## config.mk

```make
export PLATFORM = ihp-sg13g2
export DESIGN_NAME = aeolus_multicycle_sequencer_flat
export DESIGN_NICKNAME = d
export VERILOG_FILES = /design/src/rtl/aeolus_multicycle_sequencer_pkg.sv /design/src/rtl/aeolus_multicycle_sequencer_if.sv /design/src/rtl/aeolus_multicycle_sequencer_decoder.sv /design/src/rtl/aeolus_multicycle_sequencer.sv /design/src/flat_wrapper.sv
export SDC_FILE = /design/constraint.sdc
export NUM_CORES = 1
export LEC_CHECK = 0
export BUFFER_PORTS_ARGS = -buffer_cell sg13g2_buf_2
export CORE_ASPECT_RATIO = 1.1
export CORE_MARGIN = 35
export CORE_UTILIZATION = 40
export CTS_BUF_LIST = sg13g2_buf_8
export CTS_CLUSTER_SIZE = 6
export DETAILED_ROUTE_END_ITERATION = 8
export PLACE_DENSITY = 0.73
export SYNTH_ARGS = -nofsm -noshare
export SYNTH_HDL_FRONTEND = slang
export SYNTH_SLANG_ARGS = --single-unit
export TNS_END_PERCENT = 30
```

## constraint.sdc

```tcl
create_clock -name clk -period 1 [get_ports clk]
set_input_delay 0.05 -clock clk [delete_from_list [all_inputs] [get_ports clk]]
set_output_delay 0.05 -clock clk [all_outputs]
set_load 0.005 [all_outputs]
```

## src/rtl/aeolus_multicycle_sequencer_pkg.sv

```systemverilog
// Shared definitions for the Aeolus multi-cycle sequencer: opcode numbering,
// FSM state encoding and the opcode classes that write the accumulator.
// Optional feature macro used by the sequencer: AEOLUS_SEQ_STEP_EN.
package aeolus_pkg;

    // Default datapath widths
    localparam int SEQ_OPCODE_WIDTH = 4;
    localparam int SEQ_CTRL_WIDTH   = 16;
    localparam int SEQ_COUNT_WIDTH  = 16;

    // Instruction ROM opcodes; the one-hot strobe index equals the opcode value
    localparam logic [3:0] OP_LDA  = 4'd0;
    localparam logic [3:0] OP_LDB  = 4'd1;
    localparam logic [3:0] OP_LDO  = 4'd2;
    localparam logic [3:0] OP_LDSA = 4'd3;
    localparam logic [3:0] OP_LDSB = 4'd4;
    localparam logic [3:0] OP_LSH  = 4'd5;
    localparam logic [3:0] OP_RSH  = 4'd6;
    localparam logic [3:0] OP_CLR  = 4'd7;
    localparam logic [3:0] OP_SNZA = 4'd8;
    localparam logic [3:0] OP_SNZS = 4'd9;
    localparam logic [3:0] OP_ADD  = 4'd10;
    localparam logic [3:0] OP_SUB  = 4'd11;
    localparam logic [3:0] OP_AND  = 4'd12;
    localparam logic [3:0] OP_OR   = 4'd13;
    localparam logic [3:0] OP_XOR  = 4'd14;
    localparam logic [3:0] OP_INV  = 4'd15;

    // FSM state encoding
    localparam logic [2:0] ST_IDLE_ENC      = 3'd0;
    localparam logic [2:0] ST_FETCH_ENC     = 3'd1;
    localparam logic [2:0] ST_DECODE_ENC    = 3'd2;
    localparam logic [2:0] ST_EXECUTE_ENC   = 3'd3;
    localparam logic [2:0] ST_WRITEBACK_ENC = 3'd4;
    localparam logic [2:0] ST_HALT_ENC      = 3'd5;
    localparam logic [2:0] ST_STEP_WAIT_ENC = 3'd6;

    typedef enum logic [2:0] {
        S_IDLE      = ST_IDLE_ENC,
        S_FETCH     = ST_FETCH_ENC,
        S_DECODE    = ST_DECODE_ENC,
        S_EXECUTE   = ST_EXECUTE_ENC,
        S_WRITEBACK = ST_WRITEBACK_ENC,
        S_HALT      = ST_HALT_ENC,
        S_STEP_WAIT = ST_STEP_WAIT_ENC
    } seq_state_e;

    // Opcodes that unconditionally write the accumulator (CLR and the ALU group)
    localparam logic [15:0] ACC_WRITE_MASK = (16'd1 << OP_CLR) | (16'd1 << OP_ADD) |
                                             (16'd1 << OP_SUB) | (16'd1 << OP_AND) |
                                             (16'd1 << OP_OR)  | (16'd1 << OP_XOR) |
                                             (16'd1 << OP_INV);

    // Conditional opcodes that write the accumulator only when the shift flag is set
    localparam logic [15:0] COND_WRITE_MASK = (16'd1 << OP_SNZA) | (16'd1 << OP_SNZS);

    // Opcodes that never touch the accumulator (loads and shifts)
    localparam logic [15:0] NO_ACC_MASK = (16'd1 << OP_LDA)  | (16'd1 << OP_LDB)  |
                                          (16'd1 << OP_LDO)  | (16'd1 << OP_LDSA) |
                                          (16'd1 << OP_LDSB) | (16'd1 << OP_LSH)  |
                                          (16'd1 << OP_RSH);

endpackage

```

## src/rtl/aeolus_multicycle_sequencer_if.sv

```systemverilog
// Bus between the sequencer and the rest of the Aeolus datapath: run/step
// control, ROM opcode and flags in, datapath strobes and status out.
interface aeolus_multicycle_sequencer_if #(
    parameter int OPCODE_WIDTH = aeolus_pkg::SEQ_OPCODE_WIDTH,
    parameter int CTRL_WIDTH   = aeolus_pkg::SEQ_CTRL_WIDTH,
    parameter int COUNT_WIDTH  = aeolus_pkg::SEQ_COUNT_WIDTH
);
    logic                    run;
    logic                    step;
    logic [OPCODE_WIDTH-1:0] opcode;
    logic                    sf;
    logic                    pc_last;
    logic                    pc_en;
    logic                    ir_load;
    logic [CTRL_WIDTH-1:0]   ctrl;
    logic                    acc_en;
    logic                    cond_taken;
    logic                    busy;
    logic                    retired;
    logic [COUNT_WIDTH-1:0]  instr_count;

    // Datapath / board side: drives control and ROM data, observes strobes
    modport master (
        output run, step, opcode, sf, pc_last,
        input  pc_en, ir_load, ctrl, acc_en, cond_taken, busy, retired, instr_count
    );

    // Sequencer side
    modport slave (
        input  run, step, opcode, sf, pc_last,
        output pc_en, ir_load, ctrl, acc_en, cond_taken, busy, retired, instr_count
    );

endinterface

```

## src/rtl/aeolus_multicycle_sequencer_decoder.sv

```systemverilog
// Combinational opcode to one-hot strobe decoder, shared with the
// single-cycle Aeolus top.
module aeolus_opcode_decoder
    import aeolus_pkg::*;
#(
    parameter int OPCODE_WIDTH = SEQ_OPCODE_WIDTH,
    parameter int CTRL_WIDTH   = SEQ_CTRL_WIDTH
) (
    input  logic [OPCODE_WIDTH-1:0] i_opcode,
    output logic [CTRL_WIDTH-1:0]   o_onehot
);

    // Exactly one bit set, at the index equal to the opcode value
    always_comb begin
        o_onehot = '0;
        for (int i = 0; i < CTRL_WIDTH; i++) begin
            if (i_opcode == OPCODE_WIDTH'(i)) begin
                o_onehot[i] = 1'b1;
            end
        end
    end

endmodule

```

## src/rtl/aeolus_multicycle_sequencer.sv

```systemverilog
// Multi-cycle FETCH/DECODE/EXECUTE/WRITEBACK control sequencer for the Aeolus
// CPU. All outputs are registered from the next state so each strobe lines up
// with the state it belongs to.
// Optional feature macro: AEOLUS_SEQ_STEP_EN (single-step wait after each
// instruction, released by the step input).
module aeolus_multicycle_sequencer
    import aeolus_pkg::*;
#(
    parameter int OPCODE_WIDTH = SEQ_OPCODE_WIDTH,
    parameter int CTRL_WIDTH   = SEQ_CTRL_WIDTH,
    parameter int COUNT_WIDTH  = SEQ_COUNT_WIDTH
) (
    input  logic                          clk,
    input  logic                          reset,
    aeolus_multicycle_sequencer_if.slave  bus
);

    seq_state_e              r_state;
    seq_state_e              w_nextState;
    logic [OPCODE_WIDTH-1:0] r_ir;
    logic [CTRL_WIDTH-1:0]   w_decoded;
    logic [CTRL_WIDTH-1:0]   w_accMask;
    logic [CTRL_WIDTH-1:0]   w_condMask;
    logic                    w_isAccOp;
    logic                    w_isCondOp;

    logic                    r_irLoad;
    logic [CTRL_WIDTH-1:0]   r_ctrl;
    logic                    r_accEn;
    logic                    r_condTaken;
    logic                    r_busy;
    logic                    r_retired;
    logic [COUNT_WIDTH-1:0]  r_instrCount;

    logic                    w_nextIrLoad;
    logic [CTRL_WIDTH-1:0]   w_nextCtrl;
    logic                    w_nextAccEn;
    logic                    w_nextCondTaken;
    logic                    w_nextBusy;
    logic                    w_nextRetired;

    aeolus_opcode_decoder #(
        .OPCODE_WIDTH (OPCODE_WIDTH),
        .CTRL_WIDTH   (CTRL_WIDTH)
    ) u_decoder (
        .i_opcode (r_ir),
        .o_onehot (w_decoded)
    );

    assign w_accMask  = CTRL_WIDTH'(ACC_WRITE_MASK);
    assign w_condMask = CTRL_WIDTH'(COND_WRITE_MASK);
    assign w_isAccOp  = |(w_decoded & w_accMask);
    assign w_isCondOp = |(w_decoded & w_condMask);

`ifndef AEOLUS_SEQ_STEP_EN
    logic w_stepUnused;
    assign w_stepUnused = bus.step;
`endif

    // Next-state logic: run is only looked at in IDLE and WRITEBACK (and STEP_WAIT)
    always_comb begin
        w_nextState = r_state;
        case (r_state)
            S_IDLE: begin
                if (bus.run) begin
                    w_nextState = S_FETCH;
                end
            end
            S_FETCH:     w_nextState = S_DECODE;
            S_DECODE:    w_nextState = S_EXECUTE;
            S_EXECUTE:   w_nextState = S_WRITEBACK;
            S_WRITEBACK: begin
                if (bus.pc_last) begin
                    w_nextState = S_HALT;
`ifdef AEOLUS_SEQ_STEP_EN
                end else begin
                    w_nextState = S_STEP_WAIT;
                end
`else
                end else if (!bus.run) begin
                    w_nextState = S_IDLE;
                end else begin
                    w_nextState = S_FETCH;
                end
`endif
            end
            S_HALT:      w_nextState = S_HALT;
`ifdef AEOLUS_SEQ_STEP_EN
            S_STEP_WAIT: begin
                if (!bus.run) begin
                    w_nextState = S_IDLE;
                end else if (bus.step) begin
                    w_nextState = S_FETCH;
                end
            end
`endif
            default:     w_nextState = S_IDLE;
        endcase
    end

    // Moore output decode from the state about to be entered. The shift flag for
    // SNZA/SNZS is taken at the edge that starts EXECUTE, so the accumulator
    // enable and cond_taken are stable for the whole EXECUTE cycle.
    always_comb begin
        w_nextIrLoad    = 1'b0;
        w_nextCtrl      = '0;
        w_nextAccEn     = 1'b0;
        w_nextCondTaken = 1'b0;
        w_nextBusy      = 1'b0;
        w_nextRetired   = 1'b0;
        case (w_nextState)
            S_FETCH: begin
                w_nextIrLoad = 1'b1;
                w_nextBusy   = 1'b1;
            end
            S_DECODE: begin
                w_nextBusy = 1'b1;
            end
            S_EXECUTE: begin
                w_nextBusy      = 1'b1;
                w_nextCtrl      = w_decoded;
                w_nextCondTaken = w_isCondOp & bus.sf;
                w_nextAccEn     = w_isAccOp | (w_isCondOp & bus.sf);
            end
            S_WRITEBACK: begin
                w_nextBusy    = 1'b1;
                w_nextRetired = 1'b1;
            end
            S_STEP_WAIT: begin
                w_nextBusy = 1'b1;
            end
            default: begin
                w_nextBusy = 1'b0;
            end
        endcase
    end

    // State, instruction register, registered strobes and retired counter
    always_ff @(posedge clk) begin
        if (reset) begin
            r_state      <= S_IDLE;
            r_ir         <= '0;
            r_irLoad     <= 1'b0;
            r_ctrl       <= '0;
            r_accEn      <= 1'b0;
            r_condTaken  <= 1'b0;
            r_busy       <= 1'b0;
            r_retired    <= 1'b0;
            r_instrCount <= '0;
        end else begin
            r_state     <= w_nextState;
            r_irLoad    <= w_nextIrLoad;
            r_ctrl      <= w_nextCtrl;
            r_accEn     <= w_nextAccEn;
            r_condTaken <= w_nextCondTaken;
            r_busy      <= w_nextBusy;
            r_retired   <= w_nextRetired;
            if (r_state == S_FETCH) begin
                r_ir <= bus.opcode;
            end
            if (w_nextRetired) begin
                r_instrCount <= r_instrCount + COUNT_WIDTH'(1);
            end
        end
    end

    assign bus.ir_load     = r_irLoad;
    assign bus.ctrl        = r_ctrl;
    assign bus.acc_en      = r_accEn;
    assign bus.cond_taken  = r_condTaken;
    assign bus.busy        = r_busy;
    assign bus.retired     = r_retired;
    assign bus.pc_en       = r_retired;
    assign bus.instr_count = r_instrCount;

endmodule
```

## src/flat_wrapper.sv

```systemverilog
// flat-port wrapper written by rule: the top's interface ports become plain ports
module aeolus_multicycle_sequencer_flat import aeolus_pkg::*;
#(
    parameter int OPCODE_WIDTH = SEQ_OPCODE_WIDTH,
    parameter int CTRL_WIDTH   = SEQ_CTRL_WIDTH,
    parameter int COUNT_WIDTH  = SEQ_COUNT_WIDTH
)
  (clk, reset, bus_run, bus_step, bus_opcode, bus_sf, bus_pc_last, bus_pc_en, bus_ir_load, bus_ctrl, bus_acc_en, bus_cond_taken, bus_busy, bus_retired, bus_instr_count);
  aeolus_multicycle_sequencer_if #(.OPCODE_WIDTH(OPCODE_WIDTH), .CTRL_WIDTH(CTRL_WIDTH), .COUNT_WIDTH(COUNT_WIDTH)) bus_i ();
  input  logic clk;
  input  logic reset;
  input wire logic [$bits(bus_i.run)-1:0] bus_run;
  input wire logic [$bits(bus_i.step)-1:0] bus_step;
  input wire logic [$bits(bus_i.opcode)-1:0] bus_opcode;
  input wire logic [$bits(bus_i.sf)-1:0] bus_sf;
  input wire logic [$bits(bus_i.pc_last)-1:0] bus_pc_last;
  output wire logic [$bits(bus_i.pc_en)-1:0] bus_pc_en;
  output wire logic [$bits(bus_i.ir_load)-1:0] bus_ir_load;
  output wire logic [$bits(bus_i.ctrl)-1:0] bus_ctrl;
  output wire logic [$bits(bus_i.acc_en)-1:0] bus_acc_en;
  output wire logic [$bits(bus_i.cond_taken)-1:0] bus_cond_taken;
  output wire logic [$bits(bus_i.busy)-1:0] bus_busy;
  output wire logic [$bits(bus_i.retired)-1:0] bus_retired;
  output wire logic [$bits(bus_i.instr_count)-1:0] bus_instr_count;
  assign bus_i.run = bus_run;
  assign bus_i.step = bus_step;
  assign bus_i.opcode = bus_opcode;
  assign bus_i.sf = bus_sf;
  assign bus_i.pc_last = bus_pc_last;
  assign bus_pc_en = bus_i.pc_en;
  assign bus_ir_load = bus_i.ir_load;
  assign bus_ctrl = bus_i.ctrl;
  assign bus_acc_en = bus_i.acc_en;
  assign bus_cond_taken = bus_i.cond_taken;
  assign bus_busy = bus_i.busy;
  assign bus_retired = bus_i.retired;
  assign bus_instr_count = bus_i.instr_count;
  aeolus_multicycle_sequencer #(.OPCODE_WIDTH(OPCODE_WIDTH), .CTRL_WIDTH(CTRL_WIDTH), .COUNT_WIDTH(COUNT_WIDTH)) u_core (.clk(clk), .reset(reset), .bus(bus_i));
endmodule
```

==> impl_metrics.py, run 1 <==
metrics = {
    "outcome": {
        "status": "finished, violations left",
        "violations": "setup timing",
    },
    "clocking": {
        "clk_pin_slew_worst_paths_ns": 0.03,
        "cts_tree": "done",
        "clk_latency_ns": 0.17,
        "cts_made_buffers": 9,
        "cts.sinks": 44,
        "cts.htree.levels": 3,
        "cts_buffer_depth": 2,
        "cts_root_buffer": "buf_8",
    },
    "final_layout": {
        "final_cell_mix": "buf_2 (51), dfrbpq_1 (44), tiehi (44)",
        "nets": 328,
        "fillers": 495,
        "syn_to_final_growth_pct": 34.8,
        "diodes": 0,
        "layout-drive-gt1-share_pct": 21.6,
        "layout_commonest_cell": "buf_2",
    },
    "die": {
        "nWellTaps": 0,
        "die_h_um": 168,
        "initial_utilization_pct": 41.8,
        "ios": 48,
        "dieWidth_um": 159,
        "die_area_mm2": 0.0269,
        "rows": 25,
        "core_area_mm2": 0.00844,
    },
    "timing": {
        "slew_headroom_pct": 91.3,
        "drv_fanout": 0,
        "final-setup-viol-count": 5,
        "period_needed_ns": 1.03,
        "fin_skew_ns": 0.00202,
        "post-route-period-util_pct": 103,
        "setup_ws_ns": -0.0263,
        "rsz0062_at_grt": "yes",
        "finalSetupTns_ns": -0.108,
        "finalHoldViolations": 0,
        "finalMaxSlewViolations": 0,
        "max_freq_mhz": 974,
        "worst_pin_slew_ns": 0.217,
    },
    "global_route": {
        "grt_max_degree": 9,
        "grt_pass1_wl_um": 10400,
        "grt_pass1_vias": 1601,
        "antenna_found_initial": 0,
        "grt_use_total_pct": 3.53,
        "overflow": 0,
    },
    "pwr": {
        "combPwrFrac_pct": 4.7,
        "vdd_ir_drop_max_mv": 10.8,
        "p_switching_mw": 0.557,
        "power_frac_clock_pct": 29.6,
        "internal-power_mw": 3.17,
        "leakagePower_nw": 245,
        "switching_share_pct": 14.9,
        "pwr-share-seq_pct": 65.6,
        "power_density_mw_per_mm2": 785,
    },
    "placed_design": {
        "post-place-ws_ns": -0.0634,
        "gp_congestion": 0.512,
        "port_buffers": 46,
        "dp_hpwl_um": 5610,
    },
    "detailed_routing": {
        "wl_metal2_um": 3940,
        "drt_iter0_drc": 78,
        "wl_metal3_um": 2900,
        "routed_wl_um": 6910,
        "via_per_inst": 4.86,
        "vias": 1556,
        "drc_errors": 0,
        "wl_metal4_um": 76,
        "drt_pass1_iterations": 4,
        "drt-wirelength-per-cell_um": 21.6,
        "ant_nets": 0,
    },
    "critical_path": {
        "critPathLaunchType": "register",
        "worst_r2r_endpoint": "u_core.bus.instr_count[10]",
        "crit_arrival_ns": 1.08,
        "end_kind": "register",
        "crit_required_ns": 1.05,
        "cp-endpoint": "u_core.bus.instr_count[10]",
        "rrSetupSlack_ns": -0.03,
        "path_class": "reg -> reg",
        "reg2regPathDepth": 5,
        "rr_startpoint": "u_core.bus.instr_count[4]",
        "cp-startpoint": "u_core.bus.instr_count[4]",
        "crit_fanout": 7,
    },
    "worst_hold_path": {
        "hold_class": "in -> reg",
        "worstHoldStart": "bus_pc_last",
    },
    "flow_run": {
        "cap_viol_max_count": 0,
    },
    "logic_synthesis": {
        "syn_inst": 188,
        "yosysSeqAreaShare_pct": 61.2,
        "synth-main-ff-cell": "dfrbpq_1",
        "yosysUniqueCellTypes": 25,
        "synth_area_mm2": 0.00352,
        "yosysWarningCount": 1,
        "syn_avg_cell_area_um2": 18.7,
        "synth-seq-cells": 44,
    },
}
cell families (layout without fill, tap and decap cells):
kind of cell	count (synthesis)	after routing	share of synthesized area [%]
compound gates	23	23	6.08
xor+xnor	8	8	3.30
buf+inv	16	105	3.86
flops	44	44	61.2
mux	6	6	3.09
other cells	1	44	0.206
simple gates	90	90	22.3
worst min path at each step:
stage                               to  slack [ns]  cells past startpoint
CTS                 u_core.bus.ir_load        0.02                      2
finish              u_core.bus.ir_load        0.03                      2
floorplan           u_core.bus.ir_load        0.12                      1
detailed placement  u_core.bus.ir_load        0.20                      2
global placement    u_core.bus.ir_load        0.20                      2
global route        u_core.bus.ir_load        0.02                      2
timing repair:
action                                  CTS  global route
pin swaps                                 3             1
endpoints found under the setup margin    9            14
setup buffers                             4             0
gates cloned                              0             0
hold buffers                              0             0
gates resized for setup                   4             7
routing by layer:
metal	share of wire [%]	vias to the layer above	track usage [%]
Metal3	42	18	5.45
Metal5	0	-	0
Metal2	57	654	9.08
Metal1	-	884	-
Metal4	1.1	0	0
power by group through the flow:
stage                     Sequential (mW)  Combinational (mW)  Clock [mW]
after floorplan                      2.47               0.110           0
after global placement               2.47               0.164           0
after detailed placement             2.47               0.169           0
after CTS                            2.45               0.170        1.14
after global routing                 2.45               0.199        1.20
final                                2.45               0.177        1.10
sequential cells by signal, summed over array words and instances, names as in the netlist:
register / flops
u_core.r_state: 3
u_core.bus.acc_en: 1
u_core.bus.cond_taken: 1
u_core.bus.instr_count: 16
u_core.r_ir: 4
u_core.bus.pc_en: 1
u_core.bus.ir_load: 1
u_core.bus.ctrl: 16
u_core.bus.busy: 1
cell type report:
cell class	instances	area (um2)	area share (%)
Sequential cell	44	2160	45.4
Multi-Input combinational cell	127	1280	27.0
Timing Repair Buffer	86	724	15.2
Tie cell	44	319	6.72
Clock buffer	9	212	4.47
Inverter	6	32.7	0.688
Clock inverter	4	21.8	0.458
metrics by stage:
stage | area [um2] | power [mW] | util (%) | hold slack (ns) | instances
2_1_floorplan | 3840 | 2.58 | - | 0.121 | 231
3_3_place_gp | 4420 | 2.63 | 52.4 | 0.203 | 303
3_5_place_dp | 4420 | 2.64 | 52.4 | 0.203 | 303
4_1_cts | 4710 | 3.75 | 55.8 | 0.0188 | 320
5_1_grt | 4750 | 3.85 | 56.3 | 0.0233 | 320
6_report | 4750 | 3.73 | 56.3 | 0.0287 | 320
critical path, stage by stage, from the launching register on:
cell	delay [ns]
dfrbpq_1	0.18
nand4_1	0.14
or3_1	0.18
buf_4	0.11
nor3_1	0.12
mux2_1	0.18
synth_stat cells, drive strengths merged, types with 3 or more instances:
cell type,n,share of area (%)
nor2,28,5.8
or3,5,1.8
xnor2,6,2.5
a21oi,13,3.3
nor3,12,3.1
nor2b,10,2.6
mux2,6,3.1
nand3b,3,1.1
nor4,3,0.93
buf,10,2.9
inv,6,0.93
nand2,14,2.9
o21ai,9,2.3
nand2b,7,1.8
dfrbpq,44,61
nand4,3,0.93
No activity file was read; power rests on OpenSTA's default activity.
==> run 2, diff against run 1 <==
Settings changed: CORE_UTILIZATION 40 to 50, CTS_CLUSTER_SIZE 6 to default, PLACE_DENSITY 0.73 to 0.86.
==> run 2 against run 1 <==
  * The flow still finishes with violations (setup timing)
  * Via count grew 2.3%
  * Critical path type unchanged
  * Combinational power grew 3%
  * Highest routed layer unchanged
  * Sequential share of layout area shrank 0.90 points
  * Maximum frequency shrank 0.82%
  * Clock power is essentially flat
  * Die area shrank 12%
  * Sequential power is essentially flat
  * Core utilization grew 17 points
  * Clock skew is essentially flat
==> impl_metrics.py, run 2 (synthesized netlist as in run 1, its figures left out) <==
metrics = {
    "outcome": {
        "status": "finished, violations left",
        "violations": "setup timing",
    },
    "final_layout": {
        "layout-drive-gt1-share_pct": 23.5,
        "syn_to_final_growth_pct": 37.5,
        "fillers": 297,
        "diodes": 0,
        "fin_area_mm2": 0.00485,
        "nets": 332,
        "fin_cells": 324,
        "final_cell_mix": "buf_2 (52), dfrbpq_1 (44), tiehi (44)",
        "layout_commonest_cell": "buf_2",
    },
    "die": {
        "initial_utilization_pct": 53.2,
        "core_area_mm2": 0.00663,
        "die_area_mm2": 0.0237,
        "ios": 48,
        "rows": 22,
        "die_h_um": 158,
        "nWellTaps": 0,
        "dieWidth_um": 150,
    },
    "timing": {
        "post-route-period-util_pct": 103,
        "period_needed_ns": 1.03,
        "drv_fanout": 0,
        "worst_pin_slew_ns": 0.203,
        "fin_skew_ns": 0.00241,
        "rsz0062_at_grt": "yes",
        "max_freq_mhz": 966,
        "setup_ws_ns": -0.0348,
        "finalMaxSlewViolations": 0,
        "final-setup-viol-count": 10,
        "slew_headroom_pct": 91.9,
        "hold_slack_ns": 0.0284,
        "finalHoldViolations": 0,
    },
    "clocking": {
        "cts.htree.levels": 3,
        "cts.sinks": 44,
        "clk_pin_slew_worst_paths_ns": 0.03,
        "cts_tree": "done",
        "cts_made_buffers": 9,
        "cts_root_buffer": "buf_8",
        "cts_buffer_depth": 2,
        "clk_latency_ns": 0.17,
        "holdBufCountCts": 0,
    },
    "critical_path": {
        "crit_fanout": 4,
        "reg2regPathDepth": 6,
        "crit_arrival_ns": 1.08,
        "cp_top_family": "simple AND/OR/NAND/NOR gates",
        "end_kind": "register",
        "slowest_stage": "or3_1",
        "cp.depth": 6,
        "cp_cell_sequence": "nand4_1 > or3_1 > buf_8 > buf_8 > or3_1 > a21oi_2",
        "path_class": "reg -> reg",
        "worst_r2r_endpoint": "u_core.bus.instr_count[13]",
        "rr_startpoint": "u_core.bus.instr_count[4]",
        "cp-startpoint": "u_core.bus.instr_count[4]",
        "rrSetupSlack_ns": -0.03,
        "path_buf_inv": 2,
        "cp-endpoint": "u_core.bus.instr_count[13]",
        "critPathLaunchType": "register",
        "critPathMaxStageDelay_ns": 0.22,
        "crit_required_ns": 1.04,
    },
    "placed_design": {
        "placed_area_mm2": 0.00443,
        "placedCellCount": 303,
        "gp_congestion": 0.508,
        "port_buffers": 46,
        "dp_hpwl_um": 5580,
    },
    "flow_run": {
        "cap_viol_max_count": 0,
    },
    "worst_hold_path": {
        "hold_class": "in -> reg",
    },
    "detailed_routing": {
        "routed_wl_um": 7210,
        "ant_nets": 0,
        "via_per_inst": 4.91,
        "drt_pass1_iterations": 4,
        "drt-wirelength-per-cell_um": 22.3,
        "wl_metal2_um": 4240,
        "drt_iter0_drc": 87,
        "wl_metal4_um": 116,
        "vias": 1592,
        "wl_metal3_um": 2860,
        "drc_errors": 0,
    },
    "pwr": {
        "p_switching_mw": 0.558,
        "combPwrFrac_pct": 4.9,
        "leakagePower_nw": 140,
        "pwr-share-seq_pct": 65.6,
        "power_density_mw_per_mm2": 770,
        "total_power_mw": 3.73,
        "internal-power_mw": 3.17,
        "vdd_ir_drop_max_mv": 5.73,
        "power_frac_clock_pct": 29.5,
        "switching_share_pct": 15.0,
    },
    "global_route": {
        "grt_max_degree": 9,
        "overflow": 0,
        "grt_pass1_vias": 1563,
        "grt_pass1_wl_um": 10400,
        "antenna_found_initial": 0,
        "grt_use_total_pct": 4.11,
    },
}
==> run 2: per-layer routing <==
metal	track usage, %	up-vias	part of all wire, %
Metal5	0	-	0
Metal3	5.77	25	40
Metal4	0	0	1.6
Metal1	-	889	-
Metal2	11.3	678	59
==> run 2: repair_timing <==
item | 4_1_cts | 5_1_grt
setup buffers | 2 | 6
pin swaps | 9 | 5
gates cloned | 0 | 0
setup endpoints to repair | 9 | 30
resized for setup | 11 | 7
==> run 2: power groups by stage <==
stage / sequential, mW / clock, mW / combinational (mW)
after floorplan: 2.47 / 0 / 0.110
after global placement: 2.47 / 0 / 0.164
after detailed placement: 2.47 / 0 / 0.169
after CTS: 2.45 / 1.13 / 0.171
after global routing: 2.45 / 1.19 / 0.203
final: 2.45 / 1.10 / 0.182
==> run 2: stage by stage <==
step	setup WS, ns	util (%)	TNS, ns
after CTS	-0.0399	71.9	-0.208
after global routing	-0.0739	73.1	-0.630
after floorplan	-0.0325	-	-0.111
final	-0.0348	73.1	-0.210
after global placement	-0.0119	66.9	-0.0225
after detailed placement	-0.0548	66.9	-0.204
==> run 2: worst min-delay path by stage <==
stage                 from            endpoint  slack (ns)  cells past startpoint
6_report       bus_pc_last  u_core.bus.ir_load        0.03                      2
3_5_place_dp         reset      u_core.r_ir[3]        0.20                      2
3_3_place_gp         reset      u_core.r_ir[3]        0.20                      2
5_1_grt        bus_pc_last  u_core.bus.ir_load        0.02                      2
4_1_cts              reset      u_core.r_ir[3]        0.02                      2
2_1_floorplan  bus_pc_last  u_core.bus.ir_load        0.12                      1
==> run 2: final cells by class <==
cell class	count	area, um2	area share [%]
clock buffer	9	212	4.38
clock inverter	4	21.8	0.449
inverter	6	32.7	0.674
multi-input combinational	127	1310	27.0
sequential	44	2160	44.5
tie	44	319	6.59
timing repair buffer	90	795	16.4
==> run 3, diff against run 2 <==
Settings changed: SETUP_SLACK_MARGIN from default to 0.02.
==> run 3 against run 2 <==
  * The flow still finishes with violations (setup timing)
  * Sequential power hardly changed
  * First-iteration DRC count up 3.4%
  * Routed wire length is 0.18% higher
  * Clock skew about the same
  * Sequential cell count unchanged
  * Core utilization increased by 0.082 points
  * Non-clock buffer count stayed put
  * Register-to-register slack is essentially flat
  * Combinational power is essentially flat
  * Global-route usage barely moved
  * Sequential share of layout area about the same
==> impl_metrics.py, run 3 (synthesized netlist as in run 1, its figures left out) <==
metrics = {
    "timing": {
        "period_needed_ns": 1.03,
        "hold_slack_ns": 0.0288,
        "finalHoldViolations": 0,
        "rsz0062_at_grt": "yes",
        "final-setup-viol-count": 10,
        "setup_ws_ns": -0.0329,
        "slew_headroom_pct": 91.5,
        "fin_skew_ns": 0.00243,
        "max_freq_mhz": 968,
        "finalMaxSlewViolations": 0,
        "worst_pin_slew_ns": 0.213,
        "finalSetupTns_ns": -0.178,
        "post-route-period-util_pct": 103,
        "drv_fanout": 0,
    },
    "outcome": {
        "violations": "setup timing",
        "status": "finished, violations left",
    },
    "die": {
        "rows": 22,
        "dieWidth_um": 150,
        "die_h_um": 158,
        "initial_utilization_pct": 53.2,
        "die_area_mm2": 0.0237,
        "core_area_mm2": 0.00663,
        "nWellTaps": 0,
        "ios": 48,
    },
    "placed_design": {
        "port_buffers": 46,
        "dp_hpwl_um": 5580,
        "gp_congestion": 0.508,
        "post-place-ws_ns": -0.0548,
        "placedCellCount": 303,
    },
    "global_route": {
        "overflow": 0,
        "grt_pass1_wl_um": 10400,
        "antenna_found_initial": 0,
        "grt_pass1_vias": 1568,
        "grt_use_total_pct": 4.12,
        "grt_max_degree": 9,
    },
    "pwr": {
        "leakagePower_nw": 140,
        "combPwrFrac_pct": 4.9,
        "p_switching_mw": 0.559,
        "pwr-share-seq_pct": 65.6,
        "total_power_mw": 3.73,
        "internal-power_mw": 3.18,
        "power_density_mw_per_mm2": 770,
        "vdd_ir_drop_max_mv": 5.70,
        "switching_share_pct": 15.0,
        "power_frac_clock_pct": 29.5,
    },
    "critical_path": {
        "crit_required_ns": 1.04,
        "rrSetupSlack_ns": -0.03,
        "crit_arrival_ns": 1.08,
        "cp-startpoint": "u_core.bus.instr_count[4]",
        "path_class": "reg -> reg",
        "critPathLaunchType": "register",
        "rr_startpoint": "u_core.bus.instr_count[4]",
        "end_kind": "register",
        "crit_fanout": 4,
    },
    "detailed_routing": {
        "wl_metal3_um": 2870,
        "drt_pass1_iterations": 4,
        "routed_wl_um": 7230,
        "drt_iter0_drc": 90,
        "ant_nets": 0,
        "wl_metal2_um": 4200,
        "via_per_inst": 4.96,
        "vias": 1608,
        "drc_errors": 0,
        "drt-wirelength-per-cell_um": 22.3,
        "wl_metal4_um": 155,
    },
    "clocking": {
        "holdBufCountCts": 0,
        "cts_root_buffer": "buf_8",
        "cts.sinks": 44,
        "cts.htree.levels": 3,
        "cts_made_buffers": 9,
        "clk_latency_ns": 0.17,
        "clk_pin_slew_worst_paths_ns": 0.03,
        "cts_buffer_depth": 2,
        "cts_tree": "done",
    },
    "worst_hold_path": {
        "hold_class": "in -> reg",
        "worstHoldStart": "bus_pc_last",
    },
    "final_layout": {
        "layout-drive-gt1-share_pct": 24.1,
        "fillers": 297,
        "fin_cells": 324,
        "syn_to_final_growth_pct": 37.7,
        "multiInputGateArea_mm2": 0.00131,
        "final_cell_mix": "buf_2 (52), tiehi (44), dfrbpq_1 (43)",
        "nets": 332,
        "layout_commonest_cell": "buf_2",
        "register_area_mm2": 0.00216,
        "diodes": 0,
    },
    "flow_run": {
        "cap_viol_max_count": 0,
    },
}
==> run 3: worst max-delay path, stage by stage, from the launching register on <==
cell      delay [ns]
dfrbpq_1        0.18
nand4_1         0.14
or3_1           0.22
buf_8           0.11
buf_8           0.07
or3_1           0.13
a21oi_2         0.06
==> run 3: final timing paths <==
path,cells after the start,endpoint
worst min-delay path,2,u_core.bus.ir_load
worst max register to register,6,u_core.bus.instr_count[13]
worst max-delay path,6,u_core.bus.instr_count[13]
worst min register to register,1,u_core.bus.ctrl[8]
==> run 3: layout make-up <==
type,count,share of cell area [%]
clock buffers,9,4.38
clock inverters,4,0.449
inverters,6,0.673
multi-input cells,127,27.1
flip-flops and latches,44,44.5
tie cells,44,6.58
repair buffers,90,16.4
==> run 3: metrics by stage <==
stage | utilization (%) | cell area (um2)
6_report | 73.2 | 4850
5_1_grt | 73.2 | 4850
4_1_cts | 71.9 | 4760
3_5_place_dp | 66.9 | 4430
3_3_place_gp | 66.9 | 4430
2_1_floorplan | - | 3840
==> run 3: power groups by stage <==
stage / Clock, mW / Combinational [mW] / Sequential (mW)
after detailed placement: 0 / 0.169 / 2.47
after global placement: 0 / 0.164 / 2.47
after global routing: 1.19 / 0.205 / 2.45
after CTS: 1.13 / 0.171 / 2.45
after floorplan: 0 / 0.110 / 2.47
final: 1.10 / 0.183 / 2.45
==> run 3: routing by layer <==
metal   share of wire, %  vias to the layer above  GRT usage, %
Metal3                40                       31          5.78
Metal4               2.1                        0             0
Metal1                 -                      889             -
Metal2                58                      688          11.3
Metal5                 0                        -             0
==> run 3: what timing repair did <==
item | 4_1_cts | 5_1_grt
setup endpoints to repair | 11 | 35
resized for setup | 12 | 8
setup buffers | 2 | 6
pin swaps | 9 | 5
